### config.mk
export PLATFORM = asap7
export DESIGN_NAME = bin_to_bcd_seq
export DESIGN_NICKNAME = d
export VERILOG_FILES = /design/src/rtl/bcd_pkg.sv /design/src/rtl/bcd_digit_adj.sv /design/src/rtl/bin_to_bcd_seq.sv
export SDC_FILE = /design/constraint.sdc
export NUM_CORES = 1
export LEC_CHECK = 0
export BUFFER_PORTS_ARGS = -buffer_cell BUFx2_ASAP7_75t_R
export CAP_MARGIN = 20
export CORE_UTILIZATION = 40
export CORNER = BC
export DETAILED_ROUTE_END_ITERATION = 10
export PLACE_DENSITY = 0.68
export SLEW_MARGIN = 20
export SYNTH_ARGS = -nofsm -noshare
export SYNTH_HDL_FRONTEND = slang
export SYNTH_SLANG_ARGS = --single-unit
### constraint.sdc
# times in ps, capacitances in fF
create_clock -name clk -period 210 [get_ports clk]
set_clock_uncertainty 15 [all_clocks]
set_input_delay 21 -clock clk [delete_from_list [all_inputs] [get_ports clk]]
set_output_delay 21 -clock clk [all_outputs]
set_load 5 [all_outputs]
### src/rtl/bcd_pkg.sv
// ============================================================================
// Module : bcd_pkg
// Brief  : Shared types and constants for the sequential binary-to-BCD
//          converter (FSM states, digit width, add-3 threshold).
// Rev    : 1.0 - initial release
// ============================================================================
`default_nettype none

package bcd_pkg;

    // Width of one packed BCD digit
    localparam int BCD_DIGIT_W = 4;

    // Digits at or above this value get +3 before each shift
    localparam logic [BCD_DIGIT_W-1:0] ADD3_THRESHOLD = 4'd5;

    // Converter control states
    typedef enum logic [1:0] {
        IDLE  = 2'd0,
        SHIFT = 2'd1,
        DONE  = 2'd2
    } bcd_state_t;

    // True when a BIN_W-bit input can exceed the largest DIGITS-digit value,
    // i.e. 2^bin_w > 10^digits. Compared in log10 space so that wide inputs
    // never overflow an integer; the two sides are never exactly equal for
    // positive integers, so the rounding of log10(2) cannot flip the answer.
    function automatic bit overflow_possible(input int bin_w, input int digits);
        real w_log;
        w_log = real'(bin_w) * 0.30102999566398120;
        return (w_log > real'(digits));
    endfunction

endpackage

`default_nettype wire

### src/rtl/bcd_digit_adj.sv
// ============================================================================
// Module : bcd_digit_adj
// Brief  : Combinational double-dabble digit correction: adds 3 to a BCD
//          digit that is 5 or more so the following left shift carries
//          correctly into the next decimal digit.
// Rev    : 1.0 - initial release
// ============================================================================
`default_nettype none

module bcd_digit_adj
    import bcd_pkg::*;
(
    input  logic [BCD_DIGIT_W-1:0] i_digit,
    output logic [BCD_DIGIT_W-1:0] o_digit
);

    // Add 3 when the digit would reach 10 or more after doubling
    always_comb begin
        o_digit = (i_digit >= ADD3_THRESHOLD) ? (i_digit + BCD_DIGIT_W'(3)) : i_digit;
    end

endmodule

`default_nettype wire

### src/rtl/bin_to_bcd_seq.sv
// ============================================================================
// Module : bin_to_bcd_seq
// Brief  : Sequential shift-and-add-3 binary-to-BCD converter with
//          valid/ready handshakes, in-line overflow detection (result is the
//          input modulo 10^DIGITS) and an optional leading-zero blank mask.
//          Optional feature macro: BIN_TO_BCD_BLANK_EN (blank mask enable).
// Rev    : 1.0 - initial release
// ============================================================================
`default_nettype none

module bin_to_bcd_seq
    import bcd_pkg::*;
#(
    parameter int BIN_WIDTH = 14,
    parameter int DIGITS    = 4
) (
    input  logic                         clk,
    input  logic                         rst_n,
    input  logic                         in_valid,
    output logic                         in_ready,
    input  logic [BIN_WIDTH-1:0]         bin_in,
    output logic                         out_valid,
    input  logic                         out_ready,
    output logic [BCD_DIGIT_W*DIGITS-1:0] bcd_out,
    output logic                         overflow,
    output logic [DIGITS-1:0]            blank
);

    localparam int  CNT_W    = $clog2(BIN_WIDTH + 1);
    localparam int  BCD_W    = BCD_DIGIT_W * DIGITS;
    localparam bit  OVF_LIVE = overflow_possible(BIN_WIDTH, DIGITS);

    localparam logic [CNT_W-1:0] c_last_iter = CNT_W'(BIN_WIDTH - 1);

    bcd_state_t         r_state;
    logic [BIN_WIDTH-1:0] r_bin;
    logic [BCD_W-1:0]   r_bcd;
    logic               r_ovf;
    logic [CNT_W-1:0]   r_cnt;
    logic               r_in_ready;
    logic               r_out_valid;
    logic [BCD_W-1:0]   r_bcd_out;
    logic               r_ovf_out;

    logic [BCD_W-1:0]     w_adj;
    logic [BCD_W-1:0]     w_bcd_next;
    logic [BIN_WIDTH-1:0] w_bin_next;
    logic                 w_shift_out;
    logic                 w_ovf_next;
    logic                 w_last_iter;

    // One add-3 corrector per decimal digit
    generate
        for (genvar g = 0; g < DIGITS; g++) begin : g_digit
            bcd_digit_adj u_adj (
                .i_digit (r_bcd[g*BCD_DIGIT_W +: BCD_DIGIT_W]),
                .o_digit (w_adj[g*BCD_DIGIT_W +: BCD_DIGIT_W])
            );
        end
    endgenerate

    // Shift {bcd, bin} left by one; the bit leaving the top digit is a
    // carry worth 10^DIGITS and is dropped, leaving the value mod 10^DIGITS
    assign w_shift_out = w_adj[BCD_W-1];
    assign w_bcd_next  = {w_adj[BCD_W-2:0], r_bin[BIN_WIDTH-1]};
    assign w_bin_next  = r_bin << 1;
    assign w_last_iter = (r_cnt == c_last_iter);

    // Overflow can only occur when the input range exceeds the digit range
    generate
        if (OVF_LIVE) begin : g_ovf_live
            assign w_ovf_next = r_ovf | w_shift_out;
        end else begin : g_ovf_const
            assign w_ovf_next = 1'b0;
        end
    endgenerate

    // Control FSM with registered handshake outputs and result capture
    always_ff @(posedge clk or negedge rst_n) begin
        if (!rst_n) begin
            r_state     <= IDLE;
            r_bin       <= '0;
            r_bcd       <= '0;
            r_ovf       <= 1'b0;
            r_cnt       <= '0;
            r_in_ready  <= 1'b1;
            r_out_valid <= 1'b0;
            r_bcd_out   <= '0;
            r_ovf_out   <= 1'b0;
        end else begin
            case (r_state)
                IDLE: begin
                    if (in_valid && r_in_ready) begin
                        r_bin      <= bin_in;
                        r_bcd      <= '0;
                        r_ovf      <= 1'b0;
                        r_cnt      <= '0;
                        r_in_ready <= 1'b0;
                        r_state    <= SHIFT;
                    end
                end
                SHIFT: begin
                    r_bin <= w_bin_next;
                    r_bcd <= w_bcd_next;
                    r_ovf <= w_ovf_next;
                    r_cnt <= r_cnt + CNT_W'(1);
                    if (w_last_iter) begin
                        r_bcd_out   <= w_bcd_next;
                        r_ovf_out   <= w_ovf_next;
                        r_out_valid <= 1'b1;
                        r_state     <= DONE;
                    end
                end
                DONE: begin
                    if (out_ready) begin
                        r_out_valid <= 1'b0;
                        r_in_ready  <= 1'b1;
                        r_state     <= IDLE;
                    end
                end
                default: begin
                    r_out_valid <= 1'b0;
                    r_in_ready  <= 1'b1;
                    r_state     <= IDLE;
                end
            endcase
        end
    end

`ifdef BIN_TO_BCD_BLANK_EN
    logic [DIGITS-1:0] w_blank_next;
    logic [DIGITS-1:0] r_blank;

    // Digit i blanks when it and every higher digit are zero; units never
    // blank, and an overflowed (truncated) result is shown in full
    always_comb begin
        logic w_hi_zero;
        w_blank_next = '0;
        w_hi_zero    = 1'b1;
        for (int i = DIGITS - 1; i >= 1; i--) begin
            w_hi_zero       = w_hi_zero & (w_bcd_next[i*BCD_DIGIT_W +: BCD_DIGIT_W] == '0);
            w_blank_next[i] = w_hi_zero & ~w_ovf_next;
        end
    end

    // Capture the mask together with the final result
    always_ff @(posedge clk or negedge rst_n) begin
        if (!rst_n) begin
            r_blank <= '0;
        end else if (r_state == SHIFT && w_last_iter) begin
            r_blank <= w_blank_next;
        end
    end

    assign blank = r_blank;
`else
    assign blank = '0;
`endif

    assign in_ready  = r_in_ready;
    assign out_valid = r_out_valid;
    assign bcd_out   = r_bcd_out;
    assign overflow  = r_ovf_out;

endmodule

`default_nettype wire

==> impl_metrics.py, run 1 <==
metrics = {
    "run_status": {
        "status": "completed",
    },
    "synth": {
        "syn_area_per_cell_um2": 0.140,
        "ys_warn_count": 1,
        "syn_inst": 310,
        "synth_seq_cells": 56,
        "syn_area_um2": 43.3,
        "synth_sequential_area_ratio_pct": 49.0,
        "synth.distinct_cells": 28,
    },
    "worst_setup_path": {
        "crit_fanout": 19,
        "worstPathCellList": "INVx2 > AO21x2 > NAND2x1 > BUFx6f > AO32x1 > BUFx2",
        "slowest_delay_ps": 55,
        "slowest_stage": "DFFASRHQNx1",
        "startpoint_type": "register",
        "cp-end-kind": "register",
        "crit_required_ps": 230,
        "arrival_ps": 225,
        "critical_path_class": "register to register",
    },
    "cells_and_area": {
        "layout-drive-gt1-share_pct": 35.5,
        "nets": 457,
        "design_area_um2": 53.6,
        "antenna_cells": 0,
        "synthToLayoutAreaGrowth_pct": 23.8,
    },
    "clock_tree": {
        "numCtsBuffers": 5,
        "root_buffer": "BUFx2",
        "cts_sinks": 56,
        "clockBufferDepth": 2,
        "clock_latency_ps": 43,
        "clkTransAtPathRegs_ps": 36,
        "cts_resized": 0,
        "cts_tree": "built",
        "htreeDepth": 2,
    },
    "power": {
        "power_leakage_nw": 24.2,
        "cellPowerDensity_mw_per_mm2": 44500,
        "peakVddDrop_mv": 12.8,
    },
    "drt": {
        "wl_per_cell_um": 1.58,
        "drc": 0,
        "vias": 3121,
        "drt-initial-drc-count": 103,
        "viasPerCell": 6.05,
        "ant_nets": 0,
        "wirelength_um": 814,
        "drt-pass1-iter-count": 2,
    },
    "global_routing": {
        "grt_max_degree": 27,
        "grt_overflow": 0,
        "first_global_vias": 2897,
        "track_usage_pct": 6.58,
        "grt_pass1_wl_mm": 1.33,
    },
    "placed_design": {
        "gp_congestion": 0.515,
        "post-dp-hpwl_um": 561,
        "io_buffers": 36,
        "dpl_cell_area_um2": 50.1,
    },
    "floorplan": {
        "coreArea_um2": 106,
        "initial_utilization_pct": 40.7,
        "num_io_pins": 41,
        "rows": 38,
        "dieArea_um2": 154,
        "die_w_um": 12.4,
        "die_y_um": 12.4,
    },
    "run": {
        "maxCapViolations": 0,
    },
    "timing": {
        "drv_slew": 0,
        "worst_slew_pin_slew_ps": 65.4,
        "slew_headroom_pct": 79.6,
        "max_freq_mhz": 4860,
        "hold_violations": 0,
        "fin_crit_sh_pct": 97.9,
        "layout_min_cycle_time_ps": 206,
        "rsz0062_at_grt": "false",
        "fin_tns_setup_ps": 0,
        "setup_viol": 0,
    },
    "min_path": {
        "hp-class": "input port to register",
    },
}
-- synthesized netlist by cell type --
master	number	area share (%)
AND2x2	12	2.4
AND3x1	19	3.8
AND5x2	1	0.67
AO21x1	48	9.7
AO21x2	1	0.24
AO32x1	11	3.0
AOI21x1	7	1.9
BUFx2	18	3.0
BUFx3	3	0.61
BUFx6f	2	0.67
DFFASRHQNx1	56	49
INVx1	50	5.1
INVx2	2	0.27
NAND2x1	16	3.2
NAND3x1	1	0.37
NOR2x1	6	1.2
OA211x2	6	1.6
OA21x2	27	6.4
OAI21x1	2	0.54
OAI22x1	6	2.0
OR2x2	4	0.81
OR3x1	1	0.20
OR4x2	2	0.54
OR5x1	1	0.27
TIEHIx1	1	0.10
TIELOx1	1	0.10
XNOR2x2	5	1.9
XOR2x2	1	0.37
-- report_power, final --
| part | leakage [nW] | switching [mW] | internal, mW |
|---|---|---|---|
| Combinational | 17.3 | 0.678 | 0.682 |
| Clock | 0.538 | 0.127 | 0.0744 |
| Sequential | 6.42 | 0.158 | 0.667 |
| Total | 24.2 | 0.963 | 1.42 |
-- area by class of cell --
type / count / area [µm²]
clock buffers: 7 / 0.671
clock inverters: 1 / 0.0729
fillers: 562 / 52.8
inverters: 52 / 2.30
multi-input cells: 177 / 17.8
flip-flops and latches: 56 / 21.2
well taps: 76 / 2.22
tie cells: 60 / 2.62
repair buffers: 87 / 6.66
-- repair_timing --
item / in CTS / in global routing
endpoints found under the hold margin: 47 / 0
hold buffers: 37 / 0
setup buffers: 0 / 1
endpoints found under the setup margin: 0 / 1
-- registers in the layout (all words and copies together) (netlist names) --
register and flops:
bcd_out 16, in_ready 1, out_valid 1, overflow 1, r_bcd 16, r_bin 14, r_cnt 4, r_ovf 1
r_state 2
-- stage by stage --
stage / power (mW) / setup slack (ps) / util [%] / hold slack, ps / std cells
2_1_floorplan: 1.98 / 20.8 / - / -19.8 / 368
3_3_place_gp: 2.17 / 20.5 / 47.1 / 10.5 / 470
3_5_place_dp: 2.18 / 18.3 / 47.1 / 10.8 / 470
4_1_cts: 2.39 / 6.71 / 50.3 / 0.783 / 515
5_1_grt: 2.47 / 0.203 / 50.4 / 0.126 / 516
6_report: 2.39 / 4.44 / 50.4 / 2.13 / 516
-- worst max-delay path: cells and delay by family (launching register included) --
| kind | cells | cell delay, ps |
|---|---|---|
| AO/OA/AOI/OAI | 2 | 47 |
| flip-flops | 1 | 55 |
| buffers and inverters | 3 | 55 |
| AND/OR/NAND/NOR | 1 | 19 |
-- layer usage --
metal	up-vias	track usage (%)	routed length [µm]
M6	0	0	0
M2	1736	14.7	310
M3	145	13.9	412
M5	0	1.22	16
M4	17	2.32	74
M1	1223	-	-
M7	-	0	0
-- cells by family (layout without fill, tap and decap cells) --
kind of cell / count (synthesis) / after routing / share of synthesized area [%]
flops: 56 / 56 / 49.0
compound gates: 108 / 108 / 25.3
other cells: 2 / 60 / 0.202
xor+xnor: 6 / 6 / 2.22
buf+inv: 75 / 147 / 9.63
simple gates: 63 / 63 / 13.6
-- final timing paths --
path	slack (ps)	from	depth (start not counted)	end
min in group asynchronous	8	rst_n	5	r_bcd[9]
worst max register to register	4	r_state[0]	6	r_bin[0]
max in group asynchronous	138	rst_n	5	in_ready
worst max-delay path	4	r_state[0]	6	r_bin[0]
worst min register to register	25	r_bin[13]	1	r_bcd[0]
worst min-delay path	2	out_ready	5	in_ready
-- placed cells by master (no fill, tap or decap), types with 4 or more instances in the layout --
master	instances
NAND2x1	16
AOI21x1	7
OAI22x1	6
XNOR2x2	5
AND3x1	19
TIEHIx1	56
BUFx2	79
AO32x1	11
BUFx3	12
TIELOx1	4
OR2x2	4
AND2x2	12
NOR2x1	6
INVx1	50
OA21x2	27
OA211x2	6
AO21x1	48
DFFASRHQNx1	56
No activity file was read; power rests on OpenSTA's default activity.
==> run 2, diff against run 1 <==
--- a/config.mk
+++ b/config.mk
@@ -5,12 +5,14 @@
 export SDC_FILE = /design/constraint.sdc
 export NUM_CORES = 1
 export LEC_CHECK = 0
-export BUFFER_PORTS_ARGS = -buffer_cell BUFx2_ASAP7_75t_R
 export CAP_MARGIN = 20
-export CORE_UTILIZATION = 40
+export CELL_PAD_IN_SITES_DETAIL_PLACEMENT = 0
+export CELL_PAD_IN_SITES_GLOBAL_PLACEMENT = 2
+export CORE_UTILIZATION = 42
 export CORNER = BC
 export DETAILED_ROUTE_END_ITERATION = 10
-export PLACE_DENSITY = 0.68
+export DONT_BUFFER_PORTS = 1
+export PLACE_DENSITY = 0.89
 export SLEW_MARGIN = 20
 export SYNTH_ARGS = -nofsm -noshare
 export SYNTH_HDL_FRONTEND = slang
==> run 2 against run 1 <==
Cell count is 4.5% lower. Highest routed layer unchanged. Critical endpoint is now r_bin[1]. Largest power group unchanged. Critical path type unchanged. Non-clock buffer count down 21. Hold slack improved by 0.76 ps. Register-to-register slack is essentially flat. Core utilization is 1.2 points higher. Clock-buffer cell count shrank 1.
==> impl_metrics.py, run 2 (synthesis gave the netlist of run 1 again) <==
metrics = {
    "timing": {
        "slew_headroom_pct": 42.0,
        "drv_slew": 0,
        "max_freq_mhz": 4840,
        "rsz0062_at_grt": "false",
        "setup_viol": 0,
        "fin_tns_setup_ps": 0,
        "worst_slew_pin_slew_ps": 186,
        "hold_violations": 0,
        "layout_min_cycle_time_ps": 206,
        "timing.final.ws_setup_ps": 3.58,
        "fin_crit_sh_pct": 98.3,
    },
    "placed_design": {
        "dp_slack_ps": 22.1,
        "post-dp-hpwl_um": 537,
        "gp_congestion": 0.526,
        "io_buffers": 0,
    },
    "worst_setup_path": {
        "crit_path_frequent_cell": "BUFx2",
        "startpoint_type": "register",
        "slowest_delay_ps": 51,
        "slowest_stage": "DFFASRHQNx1",
        "path_buf_inv": 4,
        "critical_path_class": "register to register",
        "critPathLaunch": "r_state[1]",
        "cp-end-kind": "register",
        "worstPathCellList": "BUFx10 > NAND2x1 > BUFx3 > AO21x1 > BUFx2 > OA21x2 > BUFx2",
        "rr_worst_depth": 7,
        "r2r-end": "r_bin[1]",
        "crit_required_ps": 231,
        "crit_fanout": 40,
        "reg2reg_setup_slack_ps": 4,
        "path_depth": 7,
        "regToRegStartpoint": "r_state[1]",
        "arrival_ps": 227,
        "critical-path-top-delay-family": "buffers and inverters",
        "critical_path.endpoint": "r_bin[1]",
    },
    "power": {
        "power_leakage_nw": 23.5,
        "cellPowerDensity_mw_per_mm2": 46400,
        "seqPwrFrac_pct": 34.2,
        "peakVddDrop_mv": 10.6,
        "power_frac_clock_pct": 8.5,
        "power.total_mw": 2.41,
        "pwr-share-comb_pct": 57.3,
        "p_switching_mw": 0.975,
        "power.internal_mw": 1.44,
        "sw_frac_of_total_pct": 40.4,
    },
    "drt": {
        "ant_nets": 0,
        "drc": 0,
        "viasPerCell": 6.20,
        "drt-pass1-iter-count": 3,
        "wirelength_um": 816,
        "vias": 3057,
        "dr_wl_m3_um": 426,
        "wl_per_cell_um": 1.66,
        "m2_length_um": 313,
        "drt-initial-drc-count": 103,
        "wl_m4_um": 60,
    },
    "run_status": {
        "status": "completed",
    },
    "cells_and_area": {
        "mostFrequentLayoutCell": "BUFx2",
        "layout_common_cells": "BUFx2, DFFASRHQNx1, TIEHIx1",
        "antenna_cells": 0,
        "nets": 436,
        "nFillCells": 573,
        "synthToLayoutAreaGrowth_pct": 20.2,
        "layout-drive-gt1-share_pct": 32.2,
    },
    "floorplan": {
        "coreArea_um2": 101,
        "initial_utilization_pct": 42.9,
        "die_w_um": 12.2,
        "dieArea_um2": 148,
        "die_y_um": 12.2,
        "num_io_pins": 41,
        "rows": 37,
    },
    "clock_tree": {
        "htreeDepth": 2,
        "numCtsBuffers": 5,
        "cts_tree": "built",
        "clock_latency_ps": 46,
        "cts_sinks": 56,
        "root_buffer": "BUFx2",
        "clkTransAtPathRegs_ps": 36,
        "clockBufferDepth": 2,
    },
    "global_routing": {
        "first_global_vias": 2911,
        "grt_pass1_wl_mm": 1.36,
        "track_usage_pct": 6.98,
        "grt_overflow": 0,
        "grt_max_degree": 57,
    },
    "run": {
        "maxCapViolations": 0,
    },
    "min_path": {
        "hp-class": "input port to register",
    },
}
## run 2: changes by cell type in the layout (fill, tap and decap cells not counted), sizes merged
cell,change
BUF,-22
INV,+1
## run 2: stage by stage
stage                     instance area [µm²]  cells  utilization, %  hold WS [ps]
after global routing                     52.1    493            51.6         0.492
after detailed placement                 47.3    431            46.9         -8.02
after floorplan                          45.8    368               -         -19.8
final                                    52.1    493            51.6          2.89
after global placement                   47.3    431            46.9         -5.38
after CTS                                51.9    492            51.5          1.18
## run 2: tightest hold or removal path, stage by stage
cell and delay, ps:
BUFx2 11, AND3x1 23, AO21x1 16, OAI21x1 5
## run 2: per-layer routing
layer / track usage (%) / up-vias / share of wire, %
M7: 0 / - / 0
M6: 0 / 0 / 0
M5: 1.47 / 0 / 2.0
M4: 2.42 / 25 / 7.4
M3: 14.7 / 127 / 52
M2: 15.5 / 1724 / 38
M1: - / 1181 / -
## run 2: how the worst min path moves through the flow
stage,cells after the start,start,endpoint,slack (ps)
6_report,4,in_valid,r_ovf,3
5_1_grt,4,in_valid,r_ovf,0.5
3_3_place_gp,0,rst_n,r_bin[1],-5
3_5_place_dp,0,rst_n,r_bin[1],-8
4_1_cts,4,in_valid,r_ovf,1
2_1_floorplan,0,rst_n,in_ready,-20
## run 2: area by class of cell
| class | count | area (µm²) | area share [%] |
|---|---|---|---|
| clock buffers | 6 | 0.598 | 1.15 |
| inverters | 52 | 2.30 | 4.43 |
| multi-input cells | 177 | 17.8 | 34.2 |
| flip-flops and latches | 56 | 21.2 | 40.8 |
| repair buffers | 66 | 5.18 | 9.94 |
| well taps | 74 | 2.16 | 4.15 |
| tie cells | 60 | 2.62 | 5.04 |
| clock inverters | 2 | 0.160 | 0.308 |
## run 2: timing repair
action                                  CTS  global route
hold endpoints to repair                 83             0
endpoints found under the setup margin    0             3
gates resized for setup                   0             1
hold buffers                             53             0
setup buffers                             0             1
## run 2: power groups by stage
stage	Combinational [mW]	Sequential [mW]	Clock [mW]
finish	1.38	0.825	0.205
detailed placement	1.26	0.840	0
global route	1.45	0.841	0.219
floorplan	1.18	0.803	0
global placement	1.25	0.837	0
CTS	1.38	0.828	0.207
